--- config.mk ---
export PLATFORM = ihp-sg13g2
export DESIGN_NAME = tinyalu_responder
export DESIGN_NICKNAME = d
export VERILOG_FILES = /design/src/rtl/tinyalu_responder.sv
export SDC_FILE = /design/constraint.sdc
export NUM_CORES = 1
export LEC_CHECK = 0
export BUFFER_PORTS_ARGS = -buffer_cell sg13g2_buf_1
export CORE_MARGIN = 24
export CORE_UTILIZATION = 40
export DETAILED_ROUTE_END_ITERATION = 12
export PLACE_DENSITY = 0.66
export SLEW_MARGIN = 25
export SYNTH_ARGS = -nofsm -noshare
export SYNTH_HDL_FRONTEND = slang
export SYNTH_SLANG_ARGS = --single-unit
--- constraint.sdc ---
create_clock -name clk -period 2.3 [get_ports clk]
set_input_delay 0.345 -clock clk [delete_from_list [all_inputs] [get_ports clk]]
set_output_delay 0.345 -clock clk [all_outputs]
set_load 0.05 [all_outputs]
--- src/rtl/tinyalu_responder.sv ---
// tinyalu_responder
// Responder end of the TinyALU start/done protocol. Accepts an operation
// when start is high in IDLE, computes add/and/xor in one cycle and
// multiply after MUL_LATENCY cycles, then pulses done for one cycle and
// waits for start to drop before accepting the next request.
//
// Parameters:
//   MUL_LATENCY  cycles from accepting mul_op to done (legal 1..8)
//
// Ports:
//   clk       rising-edge clock
//   reset     synchronous reset, active-high
//   A, B      8-bit unsigned operands
//   op        3-bit opcode (001 add, 010 and, 011 xor, 100 mul; others ignored)
//   start     operation request, held high by the initiator until done
//   done      one-cycle completion pulse
//   result    16-bit result, held until the next done
//   op_count  completed-operation counter (only with TINYALU_OPCNT_EN)
//
// Optional feature macro: TINYALU_OPCNT_EN adds the op_count output.
//
// state    | meaning
// ---------+------------------------------------------------
// IDLE     | no operation in progress, waiting for start
// BUSY_MUL | multiply in progress, counter running down
// WAIT_LOW | operation finished, waiting for start to drop

module tinyalu_responder #(
   parameter int MUL_LATENCY = 3
) (
   input  logic        clk,
   input  logic        reset,
   input  logic [7:0]  A,
   input  logic [7:0]  B,
   input  logic [2:0]  op,
   input  logic        start,
   output logic        done,
`ifdef TINYALU_OPCNT_EN
   output logic [15:0] op_count,
`endif
   output logic [15:0] result
);

   typedef enum logic [1:0] {
      IDLE     = 2'd0,
      BUSY_MUL = 2'd1,
      WAIT_LOW = 2'd2
   } state_t;

   localparam logic [2:0] OP_ADD = 3'b001;
   localparam logic [2:0] OP_AND = 3'b010;
   localparam logic [2:0] OP_XOR = 3'b011;
   localparam logic [2:0] OP_MUL = 3'b100;

   // Counter holds MUL_LATENCY-1 at most, so 3 bits cover the legal range.
   localparam logic [2:0] MUL_LOAD = 3'(MUL_LATENCY - 1);

   state_t      state, state_next;
   logic [2:0]  cnt, cnt_next;
   logic [7:0]  a_q, a_next;
   logic [7:0]  b_q, b_next;
   logic [15:0] result_next;
   logic        done_next;

   always_ff @(posedge clk) begin
      if (reset) begin
         state  <= IDLE;
         cnt    <= 3'd0;
         a_q    <= 8'd0;
         b_q    <= 8'd0;
         result <= 16'h0000;
         done   <= 1'b0;
      end else begin
         state  <= state_next;
         cnt    <= cnt_next;
         a_q    <= a_next;
         b_q    <= b_next;
         result <= result_next;
         done   <= done_next;
      end
   end

   always_comb begin
      state_next  = state;
      cnt_next    = cnt;
      a_next      = a_q;
      b_next      = b_q;
      result_next = result;
      done_next   = 1'b0;
      case (state)
         IDLE: begin
            if (start) begin
               case (op)
                  OP_ADD: begin
                     result_next = 16'(A) + 16'(B);
                     done_next   = 1'b1;
                     state_next  = WAIT_LOW;
                  end
                  OP_AND: begin
                     result_next = {8'h00, A & B};
                     done_next   = 1'b1;
                     state_next  = WAIT_LOW;
                  end
                  OP_XOR: begin
                     result_next = {8'h00, A ^ B};
                     done_next   = 1'b1;
                     state_next  = WAIT_LOW;
                  end
                  OP_MUL: begin
                     a_next = A;
                     b_next = B;
                     if (MUL_LATENCY == 1) begin
                        result_next = 16'(A) * 16'(B);
                        done_next   = 1'b1;
                        state_next  = WAIT_LOW;
                     end else begin
                        cnt_next   = MUL_LOAD;
                        state_next = BUSY_MUL;
                     end
                  end
                  default: ;
               endcase
            end
         end
         BUSY_MUL: begin
            // Counter reaching zero on this edge completes the multiply.
            if (cnt == 3'd1) begin
               cnt_next    = 3'd0;
               result_next = 16'(a_q) * 16'(b_q);
               done_next   = 1'b1;
               state_next  = WAIT_LOW;
            end else begin
               cnt_next = cnt - 3'd1;
            end
         end
         WAIT_LOW: begin
            if (!start) state_next = IDLE;
         end
         default: state_next = IDLE;
      endcase
   end

`ifdef TINYALU_OPCNT_EN
   // Counts on the edge that raises done, so op_count updates with the pulse.
   always_ff @(posedge clk) begin
      if (reset) op_count <= 16'h0000;
      else if (done_next) op_count <= op_count + 16'd1;
   end
`endif

endmodule

==> results of run 1 <==
timing repair:
item,CTS,global route
pin swaps,25,28
hold endpoints to repair,0,0
setup buffers,24,8
endpoints found under the setup margin,8,9
gates resized for setup,21,19
path summary, 6_finish.rpt:
kind / from / to / slack, ns / cells after the start
setup / recovery: b_q[3]$_SDFFE_PP0P_ / result[14]$_SDFFE_PP0P_ / -0.33 / 19
hold / removal: result[1]$_SDFFE_PP0P_ / result[1]$_SDFFE_PP0P_ / 0.30 / 2
setup reg to reg: b_q[3]$_SDFFE_PP0P_ / result[14]$_SDFFE_PP0P_ / -0.33 / 19
hold reg to reg: result[1]$_SDFFE_PP0P_ / result[1]$_SDFFE_PP0P_ / 0.30 / 2
report_power, final:
group	internal, uW	total, uW	switching (uW)
Combinational	74.3	205	131
Sequential	929	943	13.4
Clock	289	463	173
sequential cells by signal, indices dropped and copies added, names as in the netlist:
name,flops
state,2
a_q,8
result,16
cnt,3
done,1
b_q,8
critical path: stages, from the launching register on:
cell      delay [ns]
dfrbpq_2        0.24
nand2_2         0.07
xor2_1          0.13
buf_2           0.12
xnor2_1         0.14
a21oi_2         0.10
o21ai_1         0.20
buf_1           0.12
and3_1          0.13
nor3_2          0.06
o21ai_1         0.19
buf_2           0.15
a21oi_2         0.06
a21o_2          0.16
a21oi_2         0.08
o21ai_1         0.11
buf_2           0.11
o21ai_1         0.14
xnor2_1         0.11
o21ai_1         0.08
per-layer routing:
metal   up-vias  track usage [%]  wire (um)
Metal1     2899                -          -
Metal2     2321             18.9      10400
Metal3      199             10.1       7460
Metal4        0            0.292       1100
Metal5        -                0          0
metrics by stage:
| step | utilization (%) | total power, uW |
|---|---|---|
| after floorplan | - | 1090 |
| after global placement | 49.6 | 1140 |
| after detailed placement | 49.6 | 1150 |
| after CTS | 52.0 | 1620 |
| after global routing | 52.7 | 1670 |
| final | 52.7 | 1610 |
final cells by class:
type	count	area (sq um)	share of cell area, %
tie cells	38	276	2.60
clock inverters	2	10.9	0.103
clock buffers	9	212	2.00
flip-flops and latches	38	1880	17.7
inverters	21	114	1.08
multi-input cells	591	5980	56.3
repair buffers	275	2150	20.2
cell families (layout without fill, tap and decap cells):
group                  Yosys count  count (layout)  share of synthesized area (%)
other                            1              38                         0.0870
buffers and inverters           72             307                           7.00
AND/OR/NAND/NOR                315             315                           31.4
XOR/XNOR                       100             100                           17.4
AO/OA/AOI/OAI                  169             169                           20.3
multiplexers                     7               7                           1.52
flip-flops                      38              38                           22.3
layout by cell type (no fill, tap or decap), types with 15 or more instances in the layout:
master | Yosys | layout
dfrbpq_1 | 38 | 29
and2_1 | 26 | 26
nand3_1 | 16 | 16
xnor2_1 | 73 | 73
buf_1 | 36 | 243
o21ai_1 | 60 | 60
nor3_1 | 20 | 18
nor2_1 | 54 | 53
nand2_1 | 132 | 124
tiehi | 1 | 38
a21oi_1 | 63 | 59
inv_1 | 21 | 23
xor2_1 | 27 | 27
buf_2 | 9 | 25
buf_8 | 1 | 15
a22oi_1 | 20 | 20
==> results.md, run 1 <==
- Post-synth cell types: 36
- Die area: 37000 sq um
- TritonCTS clock tree: done
- Estimated wirelength of the detail-placed design: 15700 um
- Post-route non-filler standard cell count: between 900 and 1000
- Final period util: 114%
- Initial antenna violation count: 0
- DRC Markers: 0
- Num CTS Buffers: 9
- Hold-fix buffers at CTS: 0
- CTS max path bufs: 2
- FMAX: roughly 380 MHz
- Core area: about 20000 sq um
- PD cells: 152 nW/um^2
- Vias/cell: 5.56
- WHS: between 0.3 and 0.4 ns
- Initial DRC Count: 466
- Global-route wire length before repair: roughly 31000 um
- RSZ-0062 raised after global routing: yes
- CP endpoint kind: register
- Maximum VDD drop: around 3.2 mV
- Vias: roughly 5400
- Cells after synthesis: 702
- Worst Path Max Fanout: 8
- Slew Limit Fails: 0
- GRT Residual Overflow: 0
- Post-synth top cells: nand2_1, xnor2_1, a21oi_1
- Wire length per cell: 19.5 um
- Largest net degree at the start of global routing: 9
- Worst setup SP type: register
- Pre-CTS setup slack: -0.368 ns
- Min Tclk post-route: between 2 and 3 ns
- Register area share after synthesis: 22.3%
- Worst hold path class: reg -> reg
- Root buffer cell: buf_8
- # rows: 37
- Slew HR: between 80% and 90%
- Violated checks: negative setup slack
- Die width: approximately 190 um
- Initial core utilization: about 41%
- Share of the synthesized area in the top cell type: between 20% and 30%
- Port Buf Inserts: 38
- Final setup TNS: -1.56 ns
- Worst-Skew Late Latency: about 0.17 ns
- GP Congestion: around 0.5
- Top-count cell post-synth: nand2_1
- Antenna-violating nets left: 0
- Diodes inserted: 0
- Max cap viols: 0
- Synthesized area: 8340 sq um
- Syn. warnings: 1
- Final instance area: 10600 sq um
- Crit path DAT: around 2.7 ns
- Worst Max-Slew Pin Slew: 0.329 ns
- Vias in the first global route: about 5300
- Leakage: around 0.64 uW
- Top-Level Pins: 39
- Fin nets: 996
- First-pass DRT Iterations: 5
- Outcome: finished with violations
- Detailed Route WL: 18900 um
- Clk sink count: 38
- Synth top area cells: dfrbpq_1, xnor2_1, nand2_1, a21oi_1, o21ai_1
- Fill cells: approximately 1200
- Yosys reg bits: 38
- Setup ws final: -0.330 ns
- Proportion of layout cells with a drive suffix above 1: about 7.5%
- Total GRT Usage: 7.06%
- Post-Place Cell Area: ~10000 sq um
- Yosys top cell by area: dfrbpq_1
- Clock Pin Slew Worst Setup and Hold Paths: roughly 0.03 ns
- Most frequently used flop master after synthesis: dfrbpq_1
- Crit Path Class: reg -> reg
- Final Setup Violations: 8
- Synthesis-to-layout area growth: 27.2%
- Max-fanout violation count: 0
- Mapped Avg Cell Area: ~12 sq um
- Tap cell count: 0
- # placed instances: just over 900
- Die height: 192 um
- Clk_skew: between 0.004 and 0.005 ns
- Final Hold Viols: 0
- Critical Path RT: around 2.4 ns
- H-tree Lvls: 3
(Power assumes the default switching activity.)
==> run 2, diff against run 1 <==
--- a/config.mk
+++ b/config.mk
@@ -5,11 +5,13 @@
 export SDC_FILE = /design/constraint.sdc
 export NUM_CORES = 1
 export LEC_CHECK = 0
+export ABC_AREA = 1
 export BUFFER_PORTS_ARGS = -buffer_cell sg13g2_buf_1
 export CORE_MARGIN = 24
 export CORE_UTILIZATION = 40
 export DETAILED_ROUTE_END_ITERATION = 12
 export PLACE_DENSITY = 0.66
+export SETUP_SLACK_MARGIN = 0.4
 export SLEW_MARGIN = 25
 export SYNTH_ARGS = -nofsm -noshare
 export SYNTH_HDL_FRONTEND = slang
==> run 2 against run 1 <==
  * The run still ends with negative setup slack unresolved
  * Non-clock buffer count shrank 99
  * Sequential share of layout area grew 2.0 points
  * Clock skew grew 0.0014 ns
  * Via count shrank 13%
  * Cell count shrank 6.1%
  * Global-route usage shrank 1.1 points
  * Highest routed layer is now Metal5
  * Clock power grew 10%
  * Critical path depth grew 6
==> results.md, run 2 <==
- Outcome: finished with violations
- Violated checks: negative setup slack
- Vias in the first global route: 4722 (-11%)
- Clk_skew: 0.00598 ns (+0.00140 ns)
- Critical Path RT: 2.35 ns (about the same)
- Crit path DAT: 2.44 ns (-0.24 ns)
- Most frequent cells in the layout: buf_1, nand2_1, inv_1, a21oi_1, nand3_1
- WHS: 0.287 ns (-0.0141 ns)
- Maximum VDD drop: 5.26 mV (+65%)
- Clock Pin Slew Worst Setup and Hold Paths: 0.03 ns (about the same)
- Final Hold Viols: 0 (unchanged)
- Worst-Skew Late Latency: 0.18 ns (about the same)
- Crit Path Class: reg -> reg
- Yosys top cell by area: dfrbpq_1
- FMAX: 418 MHz (+9.8%)
- Most frequently used flop master after synthesis: dfrbpq_1
- # placed instances: 863 (-7.5%)
- Share of the synthesized area in the top cell type: 22.9% (+0.60 points)
- First-pass DRT Iterations: 4 (-1)
- Hold-fix buffers at CTS: 0 (unchanged)
- Final period util: 104% (-10 points)
- Die height: 191 um (-0.98%)
- Worst hold path class: reg -> reg
- Total GRT Usage: 6.00% (-1.1 points)
- Estimated wirelength of the detail-placed design: 12900 um (-18%)
- Worst setup SP type: register
- Diodes inserted: 0 (unchanged)
- Reg-to-reg setup timing slack: -0.09 ns (+0.24 ns)
- Post-synth cell types: 32 (-11%)
- TritonCTS clock tree: done
- Initial antenna violation count: 0 (unchanged)
- Min Tclk post-route: 2.39 ns (-0.236 ns)
- Detailed Route WL: 16000 um (-16%)
- Leakage: 0.670 uW (+5.0%)
- H-tree Lvls: 3 (unchanged)
- Post-synth top cells: nand2_1, inv_1, a21oi_1
- Worst Max-Slew Pin Slew: 0.250 ns (-0.0793 ns)
- Commonest non-fill, non-tap cell in the layout: buf_1
- Synthesized area: 8120 sq um (-2.6%)
- Vias: 4705 (-13%)
- RSZ-0062 raised after global routing: yes
- Sequential Area: 1880 sq um (about the same)
- WHS Path Cells: 1 (-1)
- Num CTS Buffers: 9 (unchanged)
- GP Congestion: 0.483 (-1.1%)
- CP max stage delay: 0.23 ns (about the same)
- Slew Limit Fails: 0 (unchanged)
- Largest net degree at the start of global routing: 9 (unchanged)
- Max cap viols: 0 (unchanged)
- FF-to-FF Start: b_q[6]$_SDFFE_PP0P_
- Setup ws final: -0.0940 ns (+0.236 ns)
- Largest regs: result x16, a_q x8, b_q x8
- Reg2reg end: result[15]$_SDFFE_PP0P_
- Largest Register: result
- Pre-CTS setup slack: -0.0505 ns (+0.318 ns)
- Root buffer cell: buf_8
- PD cells: 172 nW/um^2 (+14%)
- CTS max path bufs: 2 (unchanged)
- Initial DRC Count: 229 (-51%)
- Antenna-violating nets left: 0 (unchanged)
- Tap cell count: 0 (unchanged)
- Slowest CP cell: dfrbpq_2
- Cells after synthesis: 713 (+1.6%)
- Post-Place Cell Area: 8930 sq um (-11%)
- Vias/cell: 5.14 (-7.6%)
- Fill cells: 1294 (+6.6%)
- Die area: 36300 sq um (-2.0%)
- Die width: 191 um (-0.98%)
- Synth top area cells: dfrbpq_1, nand2_1, a21oi_1, xnor2_1, xor2_1
- Mapped Avg Cell Area: 11.4 sq um (-4.1%)
- Syn. warnings: 1 (unchanged)
- Final Setup Violations: 5 (-3)
- Top-Level Pins: 39 (unchanged)
- Hold endpoint: cnt[2]$_SDFFE_PP0P_
- Port Buf Inserts: 38 (unchanged)
- Largest register FFs: 16 (unchanged)
- Hold path startpoint: cnt[2]$_SDFFE_PP0P_
- Slew HR: 90.0% (+3.2 points)
- Clk sink count: 38 (unchanged)
- Global-route wire length before repair: 26200 um (-17%)
- Fin nets: 933 (-6.3%)
- Worst r2r path cells: 25 (+6)
- CP endpoint kind: register
- Core area: 19900 sq um (-1.3%)
- # rows: 37 (unchanged)
- Synthesis-to-layout area growth: 17.5%
- Multi-input gate area: 5290 sq um (-12%)
- Proportion of layout cells with a drive suffix above 1: 11.1% (+3.7 points)
- Top-count cell post-synth: nand2_1
- Final instance area: 9540 sq um (-10%)
- Most frequent CP cell: nand2_2
- Initial core utilization: 40.9% (-0.54 points)
- Max-fanout violation count: 0 (unchanged)
- Register area share after synthesis: 22.9% (+0.60 points)
- GRT Residual Overflow: 0 (unchanged)
- Post-route non-filler standard cell count: 915 (-6.1%)
- Worst Path Max Fanout: 5 (-3)
- Yosys reg bits: 38 (unchanged)
- DRC Markers: 0 (unchanged)
- Wire length per cell: 17.4 um (-10%)
[run 2: layer usage]
metal   track usage, %  vias up  wire, um  share of wire [%]
Metal2            14.2     2000      8470                 53
Metal3            10.2       53      7240                 45
Metal5               0        -        19               0.12
Metal1               -     2648         -                  -
Metal4               0        4       235                1.5
[run 2: timing repair]
item                       CTS  global route
pin swaps                   30            41
setup endpoints to repair   10            11
hold endpoints to repair     0             0
resized for setup           12            18
setup buffers               21            16
[run 2: worst max-delay path by stage]
| stage | startpoint | endpoint | slack [ns] |
|---|---|---|---|
| floorplan | a_q[3]$_SDFFE_PP0P_ | result[15]$_SDFFE_PP0P_ | 0.06 |
| global placement | a_q[0]$_SDFFE_PP0P_ | result[15]$_SDFFE_PP0P_ | -0.02 |
| detailed placement | a_q[0]$_SDFFE_PP0P_ | result[12]$_SDFFE_PP0P_ | -0.05 |
| CTS | b_q[6]$_SDFFE_PP0P_ | result[15]$_SDFFE_PP0P_ | -0.01 |
| global route | a_q[1]$_SDFFE_PP0P_ | result[15]$_SDFFE_PP0P_ | -0.35 |
| finish | b_q[6]$_SDFFE_PP0P_ | result[15]$_SDFFE_PP0P_ | -0.09 |
[run 2: cell type report]
type,instances,area share (%)
Sequential cell,38,19.7
Tie cell,38,2.89
Clock inverter,2,0.114
Timing Repair Buffer,176,13.7
Inverter,97,5.63
Clock buffer,13,2.53
Multi-Input combinational cell,551,55.4
[run 2: power by group]
part	internal (uW)	switching [uW]
Clock	310	201
Combinational	62.3	125
Sequential	930	16.6
Total	1300	343
[run 2: kinds of logic after synthesis]
logic type / count (synthesis) / share of synthesized area [%]
and+or+nand+nor: 332 / 33.8
xor gates and xnor gates: 74 / 13.2
AOI/OAI and AO/OA: 145 / 17.2
DFF: 38 / 22.9
other: 1 / 0.0893
buffers and inverters: 123 / 12.8
[run 2: stage by stage]
stage | power (uW) | utilization [%] | setup TNS, ns
floorplan | 1090 | - | 0
global placement | 1130 | 44.9 | -0.0329
detailed placement | 1130 | 44.9 | -0.179
CTS | 1660 | 47.2 | -0.0273
global route | 1710 | 48.0 | -2.03
finish | 1650 | 48.0 | -0.361
[run 2: worst max-delay path: cells and delay by family (launching register included)]
kind | cells | cell delay [ns]
and+or+nand+nor | 17 | 1.08
xor gates and xnor gates | 6 | 0.90
DFF | 1 | 0.23
AOI/OAI and AO/OA | 1 | 0.06
buffers and inverters | 1 | 0.04
==> run 3, diff against run 2 <==
--- a/config.mk
+++ b/config.mk
@@ -6,11 +6,12 @@
 export NUM_CORES = 1
 export LEC_CHECK = 0
 export ABC_AREA = 1
-export BUFFER_PORTS_ARGS = -buffer_cell sg13g2_buf_1
+export CORE_ASPECT_RATIO = 0.6
 export CORE_MARGIN = 24
 export CORE_UTILIZATION = 40
 export DETAILED_ROUTE_END_ITERATION = 12
-export PLACE_DENSITY = 0.66
+export DONT_BUFFER_PORTS = 1
+export PLACE_DENSITY = 0.63
 export SETUP_SLACK_MARGIN = 0.4
 export SLEW_MARGIN = 25
 export SYNTH_ARGS = -nofsm -noshare
==> run 3 against run 2 <==
  * Register-to-register slack lost 0.11 ns
  * Largest power group unchanged
  * Setup slack got worse by 0.11 ns
  * Largest cell class unchanged
  * Via count up 3.7%
  * Global-route usage up 0.52 points
  * Fmax shrank 4.5%
  * The flow still finishes with violations (negative setup slack)
  * Core utilization up 1.3 points
  * Clock-buffer cell count increased by 1
  * Sequential share of layout area shrank 0.097 points
  * Highest routed layer is now Metal4
  * Clock skew down 0.0023 ns
  * Cell count decreased by 0.33%
==> results.md, run 3 (synthesis results as in run 2) <==
- Outcome: finished with violations
- Violated checks: negative setup slack
- Leakage: 0.645 uW (-3.7%)
- Multi-input gate area: 5330 sq um (+0.82%)
- Maximum VDD drop: 9.28 mV (+76%)
- Sequential Area: 1880 sq um (unchanged)
- Proportion of layout cells with a drive suffix above 1: 12.3% (+1.1 points)
- Reg2reg end: result[15]$_SDFFE_PP0P_
- Die area: 36700 sq um (+1.2%)
- Vias: 4881 (+3.7%)
- Post-route non-filler standard cell count: 912 (-0.33%)
- Worst-Skew Late Latency: 0.17 ns (about the same)
- Final Util: 49.3% (+1.3 points)
- Commonest non-fill, non-tap cell in the layout: buf_1
- WHS Path Cells: 1 (unchanged)
- PD cells: 169 nW/um^2 (-2.1%)
- Estimated wirelength of the detail-placed design: 14800 um (+15%)
- Synthesis-to-layout area growth: 18.0%
- Slew HR: 87.9% (-2.2 points)
- GP Congestion: 0.504 (+4.5%)
- # rows: 28 (-24%)
- Top-Level Pins: 39 (unchanged)
- Core area: 19500 sq um (-2.1%)
- Die width: 232 um (+22%)
- Final Hold Viols: 0 (unchanged)
- CTS max path bufs: 2 (unchanged)
- Max cap viols: 0 (unchanged)
- RSZ-0062 raised after global routing: yes
- Worst r2r path cells: 29 (+16%)
- Critical Path RT: 2.35 ns (about the same)
- Slowest CP cell: dfrbpq_2
- Largest regs: result x16, a_q x8, b_q x8
- Tap cell count: 0 (unchanged)
- Clk sink count: 38 (unchanged)
- Crit Path Class: reg -> reg
- Port Buf Inserts: 0 (-100%)
- Initial antenna violation count: 0 (unchanged)
- # placed instances: 857 (-0.70%)
- Final instance area: 9590 sq um (+0.49%)
- Detailed Route WL: 17700 um (+11%)
- Final period util: 109% (+4.9 points)
- Final Setup Violations: 7 (+2)
- GRT Residual Overflow: 0 (unchanged)
- Levels on crit path: 29 (+16%)
- Crit path DAT: 2.55 ns (+0.11 ns)
- Clk_skew: 0.00364 ns (-0.00234 ns)
- Post-Place Cell Area: 8890 sq um (-0.49%)
- Global-route wire length before repair: 28200 um (+7.6%)
- Worst setup SP type: register
- H-tree Lvls: 3 (unchanged)
- Reg-to-reg setup timing slack: -0.21 ns (-0.11 ns)
- Crit path max-delay family: simple AND/OR/NAND/NOR gates
- Vias in the first global route: 4779 (+1.2%)
- Max-fanout violation count: 0 (unchanged)
- Worst Max-Slew Pin Slew: 0.304 ns (+0.0542 ns)
- Worst Path Max Fanout: 6 (+1)
- Initial core utilization: 41.8% (+0.87 points)
- FMAX: 399 MHz (-4.5%)
- Clock Pin Slew Worst Setup and Hold Paths: 0.03 ns (about the same)
- Die height: 158 um (-17%)
- Antenna-violating nets left: 0 (unchanged)
- Fin nets: 929 (-0.43%)
- Largest Register: result
- Fill cells: 1238 (-4.3%)
- TritonCTS clock tree: done
- CP max stage delay: 0.22 ns (about the same)
- Root buffer cell: buf_8
- Total GRT Usage: 6.51% (+0.52 points)
- Most frequent cells in the layout: buf_1, nand2_1, inv_1, a21oi_1, nand2_2
- Num CTS Buffers: 9 (unchanged)
- FF-to-FF Start: a_q[1]$_SDFFE_PP0P_
- Setup ws final: -0.207 ns (-0.113 ns)
- Slew Limit Fails: 0 (unchanged)
- Diodes inserted: 0 (unchanged)
- Initial DRC Count: 257 (+12%)
- Most frequent CP cell: nand2_2
- DRC Markers: 0 (unchanged)
- Worst hold path class: in -> reg
- Worst path bufs/invs: 2 (+1)
- Wire length per cell: 19.4 um (+11%)
- First-pass DRT Iterations: 5 (+1)
- CP endpoint kind: register
- Min Tclk post-route: 2.51 ns (+0.113 ns)
- Vias/cell: 5.35 (+4.1%)
- Hold path startpoint: reset
- Largest net degree at the start of global routing: 14 (+5)
- Largest register FFs: 16 (unchanged)
- Hold endpoint: state[1]$_SDFFE_PP0P_
- Hold-fix buffers at CTS: 0 (unchanged)
-- run 3: cell type report --
| class | instances | share of cell area, % |
|---|---|---|
| inverters | 97 | 5.60 |
| multi-input cells | 551 | 55.6 |
| clock buffers | 14 | 2.59 |
| repair buffers | 172 | 13.6 |
| flip-flops and latches | 38 | 19.6 |
| clock inverters | 2 | 0.114 |
| tie cells | 38 | 2.88 |
-- run 3: worst max-delay path by stage --
stage / slack, ns / end / from
floorplan: 0.06 / result[15]$_SDFFE_PP0P_ / a_q[3]$_SDFFE_PP0P_
global placement: -0.08 / result[15]$_SDFFE_PP0P_ / b_q[4]$_SDFFE_PP0P_
detailed placement: -0.19 / result[15]$_SDFFE_PP0P_ / a_q[2]$_SDFFE_PP0P_
CTS: -0.15 / result[15]$_SDFFE_PP0P_ / a_q[2]$_SDFFE_PP0P_
global route: -0.44 / result[15]$_SDFFE_PP0P_ / a_q[1]$_SDFFE_PP0P_
finish: -0.21 / result[15]$_SDFFE_PP0P_ / a_q[1]$_SDFFE_PP0P_
-- run 3: worst reg2reg max path, delay by kind of cell, from the launching register on --
family / cells / stage delay (ns)
AND/OR/NAND/NOR: 24 / 1.70
AO/OA/AOI/OAI: 3 / 0.29
buffers and inverters: 2 / 0.19
flip-flops: 1 / 0.22
-- run 3: report_power, final --
group	internal (uW)	total (uW)	switching (uW)
clock	314	497	182
combinational	56.6	152	95.1
sequential	930	970	39.0
total	1300	1620	316
-- run 3: metrics by stage --
stage / total power (uW) / TNS [ns] / hold slack [ns] / setup slack [ns]
6_report: 1620 / -1.10 / 0.224 / -0.207
3_3_place_gp: 1110 / -0.232 / 0.281 / -0.0797
3_5_place_dp: 1120 / -0.811 / 0.287 / -0.186
5_1_grt: 1680 / -2.81 / 0.217 / -0.442
4_1_cts: 1620 / -0.783 / 0.217 / -0.148
2_1_floorplan: 1090 / 0 / 0.264 / 0.0627
-- run 3: metal layers --
| metal | wire length, um | share of wire [%] | track usage (%) | vias to the layer above |
|---|---|---|---|---|
| Metal4 | 554 | 3.1 | 0.0987 | 0 |
| Metal1 | - | - | - | 2645 |
| Metal3 | 8410 | 47 | 11.3 | 115 |
| Metal2 | 8770 | 49 | 15.1 | 2121 |
| Metal5 | 0 | 0 | 0 | - |
-- run 3: repair_timing --
item                                    CTS  global route
endpoints found under the setup margin   10            13
pin swaps                                23            40
setup buffers                            21            18
gates resized for setup                  13            28
